`src/rtl/oclib_pkg.sv`:
```
// oclib_pkg: shared types and constants for the oclib CSR / byte-channel blocks.
//   bc_8b_bidi_s : one direction of an 8-bit byte channel plus the backpressure
//                  (ready) for the opposite direction.
//   csr_32_s     : CSR request (read, write, address, wdata), 66 bits.
//   csr_32_fb_s  : CSR feedback (rdata, ready, error), 34 bits.
package oclib_pkg;

  typedef struct packed {
    logic [7:0] data;
    logic       valid;
    logic       ready;
  } bc_8b_bidi_s;

  typedef struct packed {
    logic        read;
    logic        write;
    logic [31:0] address;
    logic [31:0] wdata;
  } csr_32_s;

  typedef struct packed {
    logic [31:0] rdata;
    logic        ready;
    logic        error;
  } csr_32_fb_s;

  // Default response timeout for the CSR-to-BC bridge, in clock cycles.
  localparam int          CsrToBcTimeoutDefault = 1024;
  // Read data reported when a remote never answers.
  localparam logic [31:0] CsrTimeoutRdata       = 32'hDEAD_DEAD;

endpackage

```
`src/rtl/oclib_words_to_bc_bidi.sv`:
```
// oclib_words_to_bc_bidi: generic word <-> byte-channel converter.
//   Serializer  : takes one WordOutWidth-bit word (wordOutValid/wordOutReady),
//                 sends it LSB byte first on bcOut, zero-padding the last byte.
//                 wordOutDone pulses on the cycle the final byte transfers.
//   Deserializer: while wordInReady is high, collects LSB-first bytes from bcIn;
//                 wordInValid pulses (combinationally) on the cycle the final
//                 byte transfers, with wordIn holding the assembled word.
//                 Bytes arriving while wordInReady is low are accepted and dropped.
//   bcReadyNext : next-cycle value of bcOut.ready (our acceptance of bcIn bytes).
// Ports: clock, reset (async, active-high), wordOut*, wordIn*, bcReadyNext,
//        bcOut, bcIn.
module oclib_words_to_bc_bidi
  import oclib_pkg::*;
#(
  parameter type BcType       = oclib_pkg::bc_8b_bidi_s,
  parameter int  WordOutWidth = 66,
  parameter int  WordInWidth  = 34
) (
  input  logic                    clock,
  input  logic                    reset,
  input  logic [WordOutWidth-1:0] wordOut,
  input  logic                    wordOutValid,
  output logic                    wordOutReady,
  output logic                    wordOutDone,
  output logic [WordInWidth-1:0]  wordIn,
  output logic                    wordInValid,
  input  logic                    wordInReady,
  input  logic                    bcReadyNext,
  output BcType                   bcOut,
  input  BcType                   bcIn
);

  localparam int OutBytes = (WordOutWidth + 7) / 8;
  localparam int InBytes  = (WordInWidth + 7) / 8;
  localparam int OutPadW  = OutBytes * 8;
  localparam int InPadW   = InBytes * 8;
  localparam int OutCntW  = (OutBytes > 1) ? $clog2(OutBytes) : 1;
  localparam int InCntW   = (InBytes > 1) ? $clog2(InBytes) : 1;

  logic [OutPadW-1:0] txPadded_s;
  logic [OutPadW-9:0] txShift_r;     // bytes still to send after the current one
  logic [OutCntW-1:0] txCnt_r;
  logic [7:0]         txData_r;
  logic               txValid_r;
  logic               txXfer_s;
  logic               txLast_s;

  logic [InPadW-9:0]  rxShift_r;     // bytes received so far, newest at the top
  logic [InCntW-1:0]  rxCnt_r;
  logic               rxReady_r;
  logic               rxXfer_s;
  logic               rxLast_s;
  logic [InPadW-1:0]  rxAssembled_s;
  logic               unused_s;

  assign txPadded_s   = OutPadW'(wordOut);
  assign txXfer_s     = txValid_r && bcIn.ready;
  assign txLast_s     = (txCnt_r == OutCntW'(OutBytes - 1));
  assign wordOutReady = !txValid_r;
  assign wordOutDone  = txXfer_s && txLast_s;

  // Serializer: load a word, then shift one byte out per accepted transfer.
  always_ff @(posedge clock or posedge reset) begin
    if (reset) begin
      txShift_r <= '0;
      txCnt_r   <= '0;
      txData_r  <= 8'h00;
      txValid_r <= 1'b0;
    end else if (txValid_r) begin
      if (bcIn.ready) begin
        if (txLast_s) begin
          txCnt_r   <= '0;
          txData_r  <= 8'h00;
          txValid_r <= 1'b0;
        end else begin
          txCnt_r   <= txCnt_r + OutCntW'(1);
          txData_r  <= txShift_r[7:0];
          txShift_r <= txShift_r >> 8;
        end
      end else begin
        txCnt_r <= txCnt_r;          // stalled: data and valid hold
      end
    end else if (wordOutValid) begin
      txShift_r <= txPadded_s[OutPadW-1:8];
      txData_r  <= txPadded_s[7:0];
      txCnt_r   <= '0;
      txValid_r <= 1'b1;
    end else begin
      txValid_r <= 1'b0;
    end
  end

  assign rxXfer_s      = bcIn.valid && rxReady_r;
  assign rxLast_s      = (rxCnt_r == InCntW'(InBytes - 1));
  assign rxAssembled_s = {bcIn.data, rxShift_r};
  assign wordIn        = rxAssembled_s[WordInWidth-1:0];
  assign wordInValid   = rxXfer_s && wordInReady && rxLast_s;

  // Deserializer: collect bytes only while the consumer is waiting for a word.
  always_ff @(posedge clock or posedge reset) begin
    if (reset) begin
      rxShift_r <= '0;
      rxCnt_r   <= '0;
      rxReady_r <= 1'b1;
    end else begin
      rxReady_r <= bcReadyNext;
      if (!wordInReady) begin
        rxCnt_r <= '0;               // discard anything outside a response window
      end else if (rxXfer_s) begin
        rxShift_r <= rxAssembled_s[InPadW-1:8];
        rxCnt_r   <= rxLast_s ? '0 : (rxCnt_r + InCntW'(1));
      end else begin
        rxCnt_r <= rxCnt_r;
      end
    end
  end

  assign bcOut.data  = txData_r;
  assign bcOut.valid = txValid_r;
  assign bcOut.ready = rxReady_r;

  // Pad bits of the received word carry no information.
  assign unused_s = ^rxAssembled_s;

endmodule

```
`src/rtl/oclib_csr_to_bc.sv`:
```
// oclib_csr_to_bc: CSR initiator-side bridge onto an 8-bit bidirectional byte
// channel. One request from the local master is serialized (LSB byte first,
// 9 bytes), the 5-byte response is collected and reported on csrFb with a
// single-cycle ready pulse. A Hold state waits for the master to drop
// read/write so a held request is never reissued. read&&write together is
// rejected locally with error=1 and nothing is sent.
// Ports: clock; reset (async, active-high); csr (request in); csrFb (feedback
//        out); bcOut (request bytes out, ready = our acceptance of bcIn);
//        bcIn (response bytes in, ready = remote acceptance of bcOut).
// Optional build macro OC_CSR_TO_BC_TIMEOUT_EN: abort WaitResp after
// TimeoutCycles idle cycles with error=1, rdata=32'hDEAD_DEAD.
module oclib_csr_to_bc
  import oclib_pkg::*;
#(
  parameter type BcType        = oclib_pkg::bc_8b_bidi_s,
  parameter type CsrType       = oclib_pkg::csr_32_s,
  parameter type CsrFbType     = oclib_pkg::csr_32_fb_s,
  parameter int  TimeoutCycles = CsrToBcTimeoutDefault
) (
  input  logic     clock,
  input  logic     reset,
  input  CsrType   csr,
  output CsrFbType csrFb,
  output BcType    bcOut,
  input  BcType    bcIn
);

  localparam int CsrWidth   = $bits(CsrType);
  localparam int CsrFbWidth = $bits(CsrFbType);

  localparam logic [2:0] StIdle     = 3'd0;
  localparam logic [2:0] StSendReq  = 3'd1;
  localparam logic [2:0] StWaitResp = 3'd2;
  localparam logic [2:0] StAck      = 3'd3;
  localparam logic [2:0] StHold     = 3'd4;

  logic [2:0]            state_r;
  logic [2:0]            stateNext_s;
  CsrFbType              csrFb_r;
  CsrFbType              fbNext_s;
  CsrFbType              respFb_s;
  logic                  wordOutValid_s;
  logic                  wordOutReady_s;
  logic                  wordOutDone_s;
  logic [CsrFbWidth-1:0] wordIn_s;
  logic                  wordInValid_s;
  logic                  wordInReady_s;
  logic                  bcReadyNext_s;
  logic                  timeout_s;
  logic                  unused_s;

  assign respFb_s = CsrFbType'(wordIn_s);

  // Next-state and next-feedback decode for the CSR transaction FSM.
  always_comb begin
    stateNext_s    = state_r;
    fbNext_s       = csrFb_r;
    fbNext_s.ready = 1'b0;
    wordOutValid_s = 1'b0;
    wordInReady_s  = 1'b0;
    case (state_r)
      StIdle: begin
        if (csr.read ^ csr.write) begin
          wordOutValid_s = 1'b1;
          if (wordOutReady_s) begin
            stateNext_s = StSendReq;
          end else begin
            stateNext_s = StIdle;
          end
        end else if (csr.read && csr.write) begin
          // Ambiguous request: answer locally, never touch the channel.
          stateNext_s    = StAck;
          fbNext_s.ready = 1'b1;
          fbNext_s.error = 1'b1;
          fbNext_s.rdata = 32'h0000_0000;
        end else begin
          stateNext_s = StIdle;
        end
      end
      StSendReq: begin
        if (wordOutDone_s) begin
          stateNext_s = StWaitResp;
        end else begin
          stateNext_s = StSendReq;
        end
      end
      StWaitResp: begin
        wordInReady_s = 1'b1;
        if (wordInValid_s) begin
          stateNext_s    = StAck;
          fbNext_s.ready = 1'b1;
          fbNext_s.rdata = respFb_s.rdata;
          fbNext_s.error = respFb_s.error;
        end else if (timeout_s) begin
          stateNext_s    = StAck;
          fbNext_s.ready = 1'b1;
          fbNext_s.rdata = CsrTimeoutRdata;
          fbNext_s.error = 1'b1;
        end else begin
          stateNext_s = StWaitResp;
        end
      end
      StAck: begin
        stateNext_s = StHold;
      end
      StHold: begin
        if (!csr.read && !csr.write) begin
          stateNext_s = StIdle;
        end else begin
          stateNext_s = StHold;
        end
      end
      default: begin
        stateNext_s = StIdle;
      end
    endcase
    // Response bytes are refused only while the feedback pulse is out.
    bcReadyNext_s = (stateNext_s != StAck);
  end

  // FSM state and registered CSR feedback.
  always_ff @(posedge clock or posedge reset) begin
    if (reset) begin
      state_r <= StIdle;
      csrFb_r <= '0;
    end else begin
      state_r <= stateNext_s;
      csrFb_r <= fbNext_s;
    end
  end

`ifdef OC_CSR_TO_BC_TIMEOUT_EN
  logic [31:0] timer_r;
  logic        byteInXfer_s;

  assign byteInXfer_s = bcIn.valid && bcOut.ready;
  assign timeout_s    = !byteInXfer_s && (timer_r == 32'(TimeoutCycles - 1));

  // Response timer: zero outside WaitResp, counts idle WaitResp cycles.
  always_ff @(posedge clock or posedge reset) begin
    if (reset) begin
      timer_r <= 32'h0000_0000;
    end else if (state_r != StWaitResp) begin
      timer_r <= 32'h0000_0000;
    end else if (!byteInXfer_s) begin
      timer_r <= timer_r + 32'h0000_0001;
    end else begin
      timer_r <= timer_r;
    end
  end
`else
  // No timeout hardware: always false; TimeoutCycles kept for a common interface.
  assign timeout_s = (TimeoutCycles < 0);
`endif

  oclib_words_to_bc_bidi #(
    .BcType      (BcType),
    .WordOutWidth(CsrWidth),
    .WordInWidth (CsrFbWidth)
  ) uWords (
    .clock       (clock),
    .reset       (reset),
    .wordOut     (csr),
    .wordOutValid(wordOutValid_s),
    .wordOutReady(wordOutReady_s),
    .wordOutDone (wordOutDone_s),
    .wordIn      (wordIn_s),
    .wordInValid (wordInValid_s),
    .wordInReady (wordInReady_s),
    .bcReadyNext (bcReadyNext_s),
    .bcOut       (bcOut),
    .bcIn        (bcIn)
  );

  assign csrFb = csrFb_r;

  // The remote's own ready bit inside the response frame is not meaningful here.
  assign unused_s = respFb_s.ready;

endmodule

```
`config.mk`:
```
export PLATFORM = ihp-sg13g2
export DESIGN_NAME = oclib_csr_to_bc
export DESIGN_NICKNAME = d
export VERILOG_FILES = /design/src/rtl/oclib_pkg.sv /design/src/rtl/oclib_words_to_bc_bidi.sv /design/src/rtl/oclib_csr_to_bc.sv
export SDC_FILE = /design/constraint.sdc
export NUM_CORES = 1
export LEC_CHECK = 0
export BUFFER_PORTS_ARGS = -buffer_cell sg13g2_buf_2
export CORE_UTILIZATION = 30
export CTS_CLUSTER_SIZE = 8
export DETAILED_ROUTE_END_ITERATION = 6
export MAX_ROUTING_LAYER = Metal4
export REMOVE_ABC_BUFFERS = 1
export SETUP_SLACK_MARGIN = 0.5
export SLEW_MARGIN = 20
export SYNTH_ARGS = -nofsm -noshare
export SYNTH_HDL_FRONTEND = slang
export SYNTH_SLANG_ARGS = --single-unit
```
`constraint.sdc`:
```
create_clock -name clock -period 3 [get_ports clock]
set_clock_uncertainty 0.1 [all_clocks]
set_input_delay 0.45 -clock clock [delete_from_list [all_inputs] [get_ports clock]]
set_output_delay 0.45 -clock clock [all_outputs]
set_load 0.02 [all_outputs]
```
==> impl_metrics.env, run 1 <==
export IMPL_finalMaxSlewViolations=0
export IMPL_grt_max_degree=17
export IMPL_dp_hpwl_mm=16.7
export IMPL_period_needed_ps=1680
export IMPL_n_fill_cell=2321
export IMPL_reg2regPathDepth=7
export IMPL_ctsResizeCount=0
export IMPL_worstPathArrival_ps=1810
export IMPL_grt_pass1_vias=5102
export IMPL_layout_drive_gt1_share=0.229
export IMPL_final_nets=839
export IMPL_synth_xor_area_share=0.00501
export IMPL_cp_start_kind="flop"
export IMPL_io_pins=122
export IMPL_cp_data_required_time_ps=3120
export IMPL_setup_viol=0
export IMPL_synth_area_um2=11600
export IMPL_clk_insertion_delay_late_ps=370
export IMPL_ys_warn_count=1
export IMPL_tns_ps=0
export IMPL_syn_instance_count=571
export IMPL_rsz0062_at_grt="no"
export IMPL_holdPathStages=3
export IMPL_maxCapViolations=0
export IMPL_crit_type="reg2reg"
export IMPL_post_route_util=0.378
export IMPL_synth_area_mux_share=0.114
export IMPL_dpl_cell_area_um2=12700
export IMPL_wire_per_inst_um=28.6
export IMPL_area_growth_synth_to_final_pct=23.0
export IMPL_die_area_um2=53600
export IMPL_rows=51
export IMPL_synth_cell_types=27
export IMPL_ys_seq_area_frac=0.604
export IMPL_cts_max_path_buffers=3
export IMPL_end_kind="flop"
export IMPL_gr_usage_all_layers=0.0772
export IMPL_ant_nets=0
export IMPL_clkTransAtPathRegs_ps=30
export IMPL_vias_per_cell=5.82
export IMPL_hold_path_class="in2reg"
export IMPL_fin_crit_sh=0.561
export IMPL_numCtsBuffers=49
export IMPL_gp_congestion=0.677
export IMPL_design_core_area_um2=37800
export IMPL_initial_utilization=0.307
export IMPL_failed_checks="max-fanout violations"
export IMPL_taps=0
export IMPL_clock_sinks=143
export IMPL_first_iter_violations=179
export IMPL_root_buffer="buf_8"
export IMPL_die_x_um=232
export IMPL_hold_violations=0
export IMPL_grt_pass1_wl_mm=34.6
export IMPL_syn_area_per_cell_um2=20.3
export IMPL_cts_tree="built"
export IMPL_drt_pass1_iter_count=4
export IMPL_finalWirelength_mm=22.1
export IMPL_critPathMaxFanout=8
export IMPL_drv_fanout=1
export IMPL_ir_worst_vdd_mv=5.61
export IMPL_synth_comb_area_leader="multiplexers"
export IMPL_max_freq_mhz=594
export IMPL_synthSimpleGateAreaFrac=0.106
export IMPL_fp_dieH_um=232
export IMPL_grt_overflow=0
export IMPL_yosys_area_top_type="dfrbpq_1"
export IMPL_synth_seq_cells=143
export IMPL_synth_top_area_share=0.604
export IMPL_synth_compound_area_frac=0.0994
export IMPL_worst_slack_ps=1320
export IMPL_postCtsSetupRepairBufs=0
export IMPL_worst_pin_slew_ps=366
export IMPL_powerDensity_nw_per_um2=503
export IMPL_place_ws_ps=1220
export IMPL_cts_hold_buf=0
export IMPL_stdcell_area_um2=14300
export IMPL_status="finished, violations left"
export IMPL_leakagePower_nw=1570
export IMPL_io_buffers=121
export IMPL_drc=0
export IMPL_diodes=0
export IMPL_antenna_found_initial=0
export IMPL_synth_area_leaders="dfrbpq_1 60%, mux2_1 11%, a221oi_1 6.3%, nor2_1 3.4%, inv_1 3.1%"
export IMPL_rrSetupSlack_ps=1320
export IMPL_max_slew_margin=0.854
export IMPL_vias=4507
export IMPL_htreeDepth=5
==> Yosys cell counts <==
library cell	instances
inv_1	65
nand2b_1	6
or2_1	1
xnor2_1	3
a21o_1	1
buf_2	19
nand2_1	27
a22oi_1	10
nor3_1	4
nor2_2	2
buf_1	13
a21oi_1	7
and2_1	37
nand2_2	1
nor2_1	55
o21ai_1	25
nor4_2	2
buf_8	3
nor2b_1	3
nand3_1	9
dfrbpq_1	143
a21oi_2	1
xor2_1	1
buf_4	9
a221oi_1	50
nor2b_2	1
mux2_1	73
==> where the power goes <==
part           internal, mW  switching (mW)
sequential             3.49           0.221
clock                  1.59           0.682
combinational         0.543           0.636
==> logic make-up after synthesis <==
family	count (synthesis)
AND/OR/NAND/NOR	148
flip-flops	143
buffers and inverters	109
AO/OA/AOI/OAI	94
multiplexers	73
XOR/XNOR	4
==> through the flow <==
stage / hold WS, ps / power (mW) / cells
2_1_floorplan: 179 / 4.51 / 527
3_3_place_gp: 174 / 4.87 / 710
3_5_place_dp: 178 / 4.91 / 710
4_1_cts: 124 / 7.20 / 774
5_1_grt: 118 / 7.48 / 774
6_report: 144 / 7.16 / 774
==> worst max-delay path, cell delays in order (launching register included) <==
cell	delay, ps
dfrbpq_1	240
buf_1	210
nand2_1	120
a21oi_1	150
buf_1	200
buf_1	200
buf_1	190
a221oi_1	130
==> final timing paths <==
path	from	to
max	uWords.txValid_r	uWords.txShift_r[28]
max in group asynchronous	reset	uWords.txShift_r[37]
min	csr[60]	uWords.txShift_r[52]
min reg2reg	uWords.txData_r[6]	uWords.txData_r[6]
min in group asynchronous	reset	uWords.txShift_r[30]
max reg2reg	uWords.txValid_r	uWords.txShift_r[28]
==> layout by cell type (no fill, tap or decap), types with 2 or more instances in the layout <==
master and instances:
buf_1 62, nor4_2 2, inv_1 80, nand2_1 27, a221oi_1 50, and2_1 37
a22oi_1 10, nand3_1 9, xnor2_1 3, o21ai_1 25, a21oi_1 7, nor2_1 55
nor2_2 2, dfrbpq_1 143, buf_16 16, buf_8 33, mux2_1 73, nand2b_1 6
nor2b_1 3, nor3_1 4, buf_2 121
==> area by class of cell <==
cell class	count	area, um^2	share of cell area
flip-flops and latches	143	7010	0.491
multi-input cells	319	3760	0.264
inverters	65	354	0.0248
clock buffers	49	1500	0.106
repair buffers	183	1550	0.109
clock inverters	15	81.6	0.00573
==> sequential cells by signal, summed over array words and instances, names as in the netlist <==
register / count
uWords.txCnt_r: 4
state_r: 3
csrFb: 34
uWords.rxCnt_r: 3
uWords.rxReady_r: 1
uWords.txData_r: 8
uWords.txShift_r: 58
uWords.rxShift_r: 31
uWords.txValid_r: 1
==> routing by layer <==
layer   wire (um)  global-route usage  part of all wire  vias to the layer above
Metal2      11100               0.127              0.50                     2004
Metal5          0                   -                 0                        -
Metal1          -                   -                 -                     2460
Metal4        210                   0            0.0095                        0
Metal3      10800              0.0986              0.49                       43
(Power assumes the default switching activity.)
==> run 2, diff against run 1 <==
==> constraint.sdc (replaced) <==
create_clock -name clock -period 1.4 [get_ports clock]
set_clock_uncertainty 0.1 [all_clocks]
set_input_delay 0.21 -clock clock [delete_from_list [all_inputs] [get_ports clock]]
set_output_delay 0.21 -clock clock [all_outputs]
set_load 0.02 [all_outputs]
==> run 2 against run 1 <==
  * Via count grew 17%
  * Count of clock-buffer cells in the layout stayed put
  * Final cell count is 23% higher
  * Critical endpoint is now csrFb[3]
  * Critical path type unchanged
  * The run still ends with max-fanout violations unresolved
  * Wire length rose by 18%
  * Flip-flop and latch count did not move
  * Fmax increased by 36%
  * Largest power group unchanged
  * Critical path depth down 1
  * Worst setup slack worse by 1200 ps
==> impl_metrics.env, run 2 (synthesized netlist as in run 1, its figures left out) <==
export IMPL_first_iter_violations=288
export IMPL_grt_max_degree=17
export IMPL_end_kind="flop"
export IMPL_largest_register_ffs=58
export IMPL_min_to="uWords.txData_r[4]"
export IMPL_worst_pin_slew_ps=243
export IMPL_hold_path_class="in2reg"
export IMPL_status="finished, violations left"
export IMPL_taps=0
export IMPL_crit_type="reg2reg"
export IMPL_final_common_cell="buf_8"
export IMPL_critPathMaxFanout=6
export IMPL_top_register="uWords.txShift_r"
export IMPL_p_int_mw=13.1
export IMPL_design_core_area_um2=37800
export IMPL_cp_start_kind="flop"
export IMPL_ant_nets=0
export IMPL_r2r_start="uWords.rxReady_r"
export IMPL_holdPathStages=3
export IMPL_io_buffers=121
export IMPL_finalWirelength_mm=26.2
export IMPL_cts_tree="built"
export IMPL_worst_slack_ps=164
export IMPL_seqPwrFrac=0.478
export IMPL_io_pins=122
export IMPL_setup_viol=0
export IMPL_max_freq_mhz=809
export IMPL_drt_pass1_iter_count=4
export IMPL_rrSetupSlack_ps=160
export IMPL_hold_violations=0
export IMPL_clkTransAtPathRegs_ps=20
export IMPL_cp_data_required_time_ps=1540
export IMPL_clk_insertion_delay_late_ps=360
export IMPL_layout_drive_gt1_share=0.350
export IMPL_failed_checks="max-fanout violations"
export IMPL_reg2regPathDepth=6
export IMPL_final_nets=1019
export IMPL_vias_per_cell=5.54
export IMPL_antenna_found_initial=0
export IMPL_finalMaxSlewViolations=0
export IMPL_fin_crit_sh=0.883
export IMPL_numCtsBuffers=49
export IMPL_n_fill_cell=2031
export IMPL_root_buffer="buf_8"
export IMPL_reg2reg_to="csrFb[3]"
export IMPL_leakagePower_nw=1430
export IMPL_rsz0062_at_grt="yes"
export IMPL_clock_sinks=143
export IMPL_fp_dieH_um=232
export IMPL_die_area_um2=53600
export IMPL_drv_fanout=1
export IMPL_rows=51
export IMPL_place_ws_ps=9.21
export IMPL_initial_utilization=0.307
export IMPL_swShare=0.214
export IMPL_dp_hpwl_mm=17.2
export IMPL_stdcell_count=954
export IMPL_ir_worst_vdd_mv=10.5
export IMPL_powerDensity_nw_per_um2=925
export IMPL_grt_pass1_wl_mm=40.2
export IMPL_power_switching_mw=3.58
export IMPL_power_frac_comb=0.229
export IMPL_max_slew_margin=0.903
export IMPL_period_needed_ps=1240
export IMPL_wire_per_inst_um=27.4
export IMPL_gp_congestion=0.671
export IMPL_diodes=0
export IMPL_final_cell_mix="107 x buf_8, 105 x buf_2, 94 x dfrbpq_1"
export IMPL_maxCapViolations=0
export IMPL_area_growth_synth_to_final_pct=55.8
export IMPL_gr_usage_all_layers=0.0887
export IMPL_die_x_um=232
export IMPL_worstPathArrival_ps=1370
export IMPL_p_clk_frac=0.292
export IMPL_holdWs_ps=19.3
export IMPL_vias=5284
export IMPL_dp_cells=733
export IMPL_htreeDepth=5
export IMPL_cts_max_path_buffers=3
export IMPL_holdCritStartpoint="csr[4]"
export IMPL_drc=0
export IMPL_grt_overflow=0
export IMPL_post_route_util=0.478
export IMPL_grt_pass1_vias=5741
run 2: cell count changes in the layout (fill, tap and decap cells not counted), sizes merged:
cell	delta
buf	+109
dlygate4sd3	+71
run 2: power by group through the flow:
stage          Combinational, mW  Clock, mW  Sequential [mW]
6_report                    3.83       4.89             7.99
5_1_grt                     4.15       5.15             8.09
4_1_cts                     3.55       4.93             7.98
3_5_place_dp                2.71          0             7.97
3_3_place_gp                2.65          0             7.95
2_1_floorplan               1.71          0             7.96
run 2: critical path, cell delays in order, from the launching register on:
cell and delay (ps):
dfrbpq_2 180, nand2b_2 130, nor4_2 210, nand2_2 130
buf_8 130, buf_8 90, mux2_1 140
run 2: worst max path at each step:
stage | startpoint | slack (ps) | depth (start not counted) | end
global placement | uWords.txCnt_r[3] | 40 | 6 | uWords.txShift_r[28]
global route | state_r[1] | 120 | 7 | uWords.txShift_r[36]
floorplan | reset | -1560 | 1 | csrFb[0]
CTS | uWords.txValid_r | 190 | 7 | uWords.txShift_r[28]
detailed placement | uWords.txCnt_r[3] | 9 | 5 | uWords.txShift_r[37]
finish | uWords.rxReady_r | 160 | 6 | csrFb[3]
run 2: layer usage:
metal,up-vias,part of all wire,global-route usage,routed length [um]
Metal4,0,0.021,0.00113,559
Metal5,-,0,-,0
Metal3,95,0.43,0.0999,11200
Metal2,2356,0.55,0.162,14400
Metal1,2833,-,-,-
run 2: final cells by class:
type | instances | area (um^2) | area share
clock buffers | 49 | 1500 | 0.0833
clock inverters | 15 | 81.6 | 0.00452
inverters | 65 | 356 | 0.0197
multi-input cells | 319 | 3860 | 0.214
flip-flops and latches | 143 | 7090 | 0.393
repair buffers | 363 | 5170 | 0.286
run 2: metrics by stage:
stage          total power, mW  TNS [ps]  cell area [um^2]
2_1_floorplan             9.67   -314360             11100
3_3_place_gp              10.6         0             13100
3_5_place_dp              10.7         0             13100
4_1_cts                   16.5         0             17600
5_1_grt                   17.4         0             18100
6_report                  16.7         0             18100
run 2: timing repair:
| item | in CTS | in global routing |
|---|---|---|
| resized for setup | 198 | 29 |
| endpoints found under the hold margin | 73 | 0 |
| pin swaps | 21 | 14 |
| setup buffers | 56 | 30 |
| setup endpoints to repair | 184 | 185 |
| hold buffers | 71 | 0 |
==> run 3, diff against run 2 <==
--- a/config.mk
+++ b/config.mk
@@ -5,6 +5,7 @@
 export SDC_FILE = /design/constraint.sdc
 export NUM_CORES = 1
 export LEC_CHECK = 0
+export ABC_AREA = 1
 export BUFFER_PORTS_ARGS = -buffer_cell sg13g2_buf_2
 export CORE_UTILIZATION = 30
 export CTS_CLUSTER_SIZE = 8
==> run 3 against run 2 <==
  * The flow still finishes with violations (max-fanout violations)
  * First-iteration DRC count increased by 29%
  * Combinational power is 25% higher
  * Hold slack got worse by 15 ps
  * Non-clock buffer count down 6
  * Clock power grew 1%
  * Utilization down 0.61 points
  * Power increased by 4.1%
  * Global-route usage up 0.16 points
  * Via count rose by 17%
  * Register-to-register slack better by 110 ps
  * Final cell count up 19%
  * Sequential share of layout area down 2.5 points
  * Critical endpoint is now uWords.txData_r[5]
  * Highest routed layer unchanged
==> impl_metrics.env, run 3 <==
export IMPL_vias_per_cell=5.45
export IMPL_period_needed_ps=1130
export IMPL_place_ws_ps=55.4
export IMPL_reg2regPathDepth=7
export IMPL_worst_path_buf_inv=3
export IMPL_vias=6183
export IMPL_ir_worst_vdd_mv=26.3
export IMPL_end_kind="flop"
export IMPL_layout_drive_gt1_share=0.376
export IMPL_gp_congestion=0.638
export IMPL_clkTransAtPathRegs_ps=30
export IMPL_finalPower_mw=17.4
export IMPL_htreeDepth=5
export IMPL_first_iter_violations=371
export IMPL_fin_crit_sh=0.804
export IMPL_holdPathStages=5
export IMPL_area_growth_synth_to_final_pct=54.0
export IMPL_initial_utilization=0.307
export IMPL_cp_start_kind="flop"
export IMPL_largest_register_ffs=58
export IMPL_antenna_found_initial=0
export IMPL_cts_tree="built"
export IMPL_drt_pass1_iter_count=4
export IMPL_holdWs_ps=4.41
export IMPL_cp_data_required_time_ps=1550
export IMPL_cts_max_path_buffers=3
export IMPL_clock_sinks=143
export IMPL_stdcell_count=1134
export IMPL_die_x_um=239
export IMPL_setup_viol=0
export IMPL_clk_insertion_delay_late_ps=370
export IMPL_root_buffer="buf_8"
export IMPL_io_buffers=121
export IMPL_critPathSlowestCell="dfrbpq_2"
export IMPL_synth_area_leaders="dfrbpq_1 56%, nand2_1 11%, nand3_1 8.7%, nand2b_1 7.5%, o21ai_1 5.2%"
export IMPL_ys_flop_type="dfrbpq_1"
export IMPL_dp_cells=960
export IMPL_crit_top_cell="nand3_1"
export IMPL_failed_checks="max-fanout violations"
export IMPL_gr_usage_all_layers=0.0903
export IMPL_die_area_um2=57200
export IMPL_design_core_area_um2=40800
export IMPL_io_pins=122
export IMPL_maxCapViolations=0
export IMPL_n_fill_cell=2326
export IMPL_final_nets=1199
export IMPL_status="finished, violations left"
export IMPL_syn_instance_count=770
export IMPL_path_cells="nor3_2 > nand3_1 > buf_4 > buf_8 > buf_2 > nand3_1 > nand2_1"
export IMPL_ant_nets=0
export IMPL_top_register="uWords.txShift_r"
export IMPL_final_common_cell="nand2_1"
export IMPL_finalMaxSlewViolations=0
export IMPL_synth_seq_cells=143
export IMPL_crit_type="reg2reg"
export IMPL_hold_violations=0
export IMPL_yosysMostFrequentCell="nand2_1"
export IMPL_diodes=0
export IMPL_grt_pass1_vias=6668
export IMPL_ys_seq_area_frac=0.560
export IMPL_yosys_area_top_type="dfrbpq_1"
export IMPL_stdcell_area_um2=19300
export IMPL_grt_max_degree=17
export IMPL_path_delay_family="simple AND/OR/NAND/NOR gates"
export IMPL_path_depth=7
export IMPL_worst_pin_slew_ps=326
export IMPL_drv_fanout=1
export IMPL_slowest_delay_ps=200
export IMPL_numCtsBuffers=49
export IMPL_wire_per_inst_um=25.1
export IMPL_taps=0
export IMPL_grt_pass1_wl_mm=44.0
export IMPL_rows=53
export IMPL_seqCellArea_um2=7090
export IMPL_max_slew_margin=0.870
export IMPL_final_cell_mix="135 x nand2_1, 122 x buf_8, 120 x nand3_1"
export IMPL_ys_warn_count=1
export IMPL_critPathMaxFanout=8
export IMPL_dpl_cell_area_um2=14200
export IMPL_leakagePower_nw=1540
export IMPL_multi_input_comb_area_um2=5020
export IMPL_hold_path_class="in2reg"
export IMPL_dp_hpwl_mm=19.2
export IMPL_synth_top_area_share=0.560
export IMPL_max_freq_mhz=889
export IMPL_cts_hold_buf=23
export IMPL_fp_dieH_um=239
export IMPL_ys_top_cells_by_count="198 x nand2_1, 143 x dfrbpq_1, 120 x nand3_1"
export IMPL_grt_overflow=0
export IMPL_powerDensity_nw_per_um2=903
export IMPL_synth_cell_types=20
export IMPL_worst_slack_ps=275
export IMPL_syn_area_per_cell_um2=16.2
export IMPL_rsz0062_at_grt="yes"
export IMPL_worstPathArrival_ps=1270
export IMPL_finalWirelength_mm=28.4
export IMPL_synth_area_um2=12500
export IMPL_drc=0
[run 3: worst min-delay path: cells and delay by family]
family / cells / cell delay [ps]
and+or+nand+nor: 3 / 130
buffers and inverters: 2 / 90
[run 3: cell families (layout without fill, tap and decap cells)]
logic type	after synthesis	count (layout)	synth area share
xor+xnor	1	1	0.00116
simple gates	460	460	0.307
buf+inv	80	444	0.0598
flops	143	143	0.560
compound gates	73	73	0.0530
mux	13	13	0.0189
[run 3: power by group]
group | internal [mW] | total (mW) | switching, mW
clock | 3.42 | 4.94 | 1.53
sequential | 7.15 | 7.67 | 0.518
combinational | 2.75 | 4.77 | 2.02
[run 3: through the flow]
stage	utilization	setup TNS [ps]
final	0.472	0
after global routing	0.472	0
after CTS	0.455	0
after detailed placement	0.348	0
after global placement	0.348	0
after floorplan	-	-487600
[run 3: final cells by class]
cell class	instances	share of cell area
Clock buffer	49	0.0781
Clock inverter	15	0.00424
Multi-Input combinational cell	547	0.261
Sequential cell	143	0.368
Timing Repair Buffer	357	0.282
Inverter	23	0.00716
[run 3: timing repair]
item	in CTS	in global routing
setup buffers	63	24
pin swaps	18	32
hold endpoints to repair	25	1
gates resized for setup	259	82
endpoints found under the setup margin	186	186
[run 3: path summary, 6_finish.rpt]
check,startpoint,to,slack [ps]
worst max-delay path,state_r[1],uWords.txData_r[5],270
worst min-delay path,bcIn[0],uWords.txCnt_r[2],4
worst max register to register,state_r[1],uWords.txData_r[5],270
worst min register to register,uWords.rxShift_r[15],csrFb[15],190
max in group asynchronous,reset,csrFb[28],660
min in group asynchronous,reset,uWords.txShift_r[41],320
[run 3: per-layer routing]
metal | wire [um] | GRT usage | vias to the layer above
Metal1 | - | - | 3341
Metal2 | 16200 | 0.167 | 2774
Metal3 | 11800 | 0.100 | 68
Metal4 | 438 | 0.000458 | 0
Metal5 | 0 | - | -
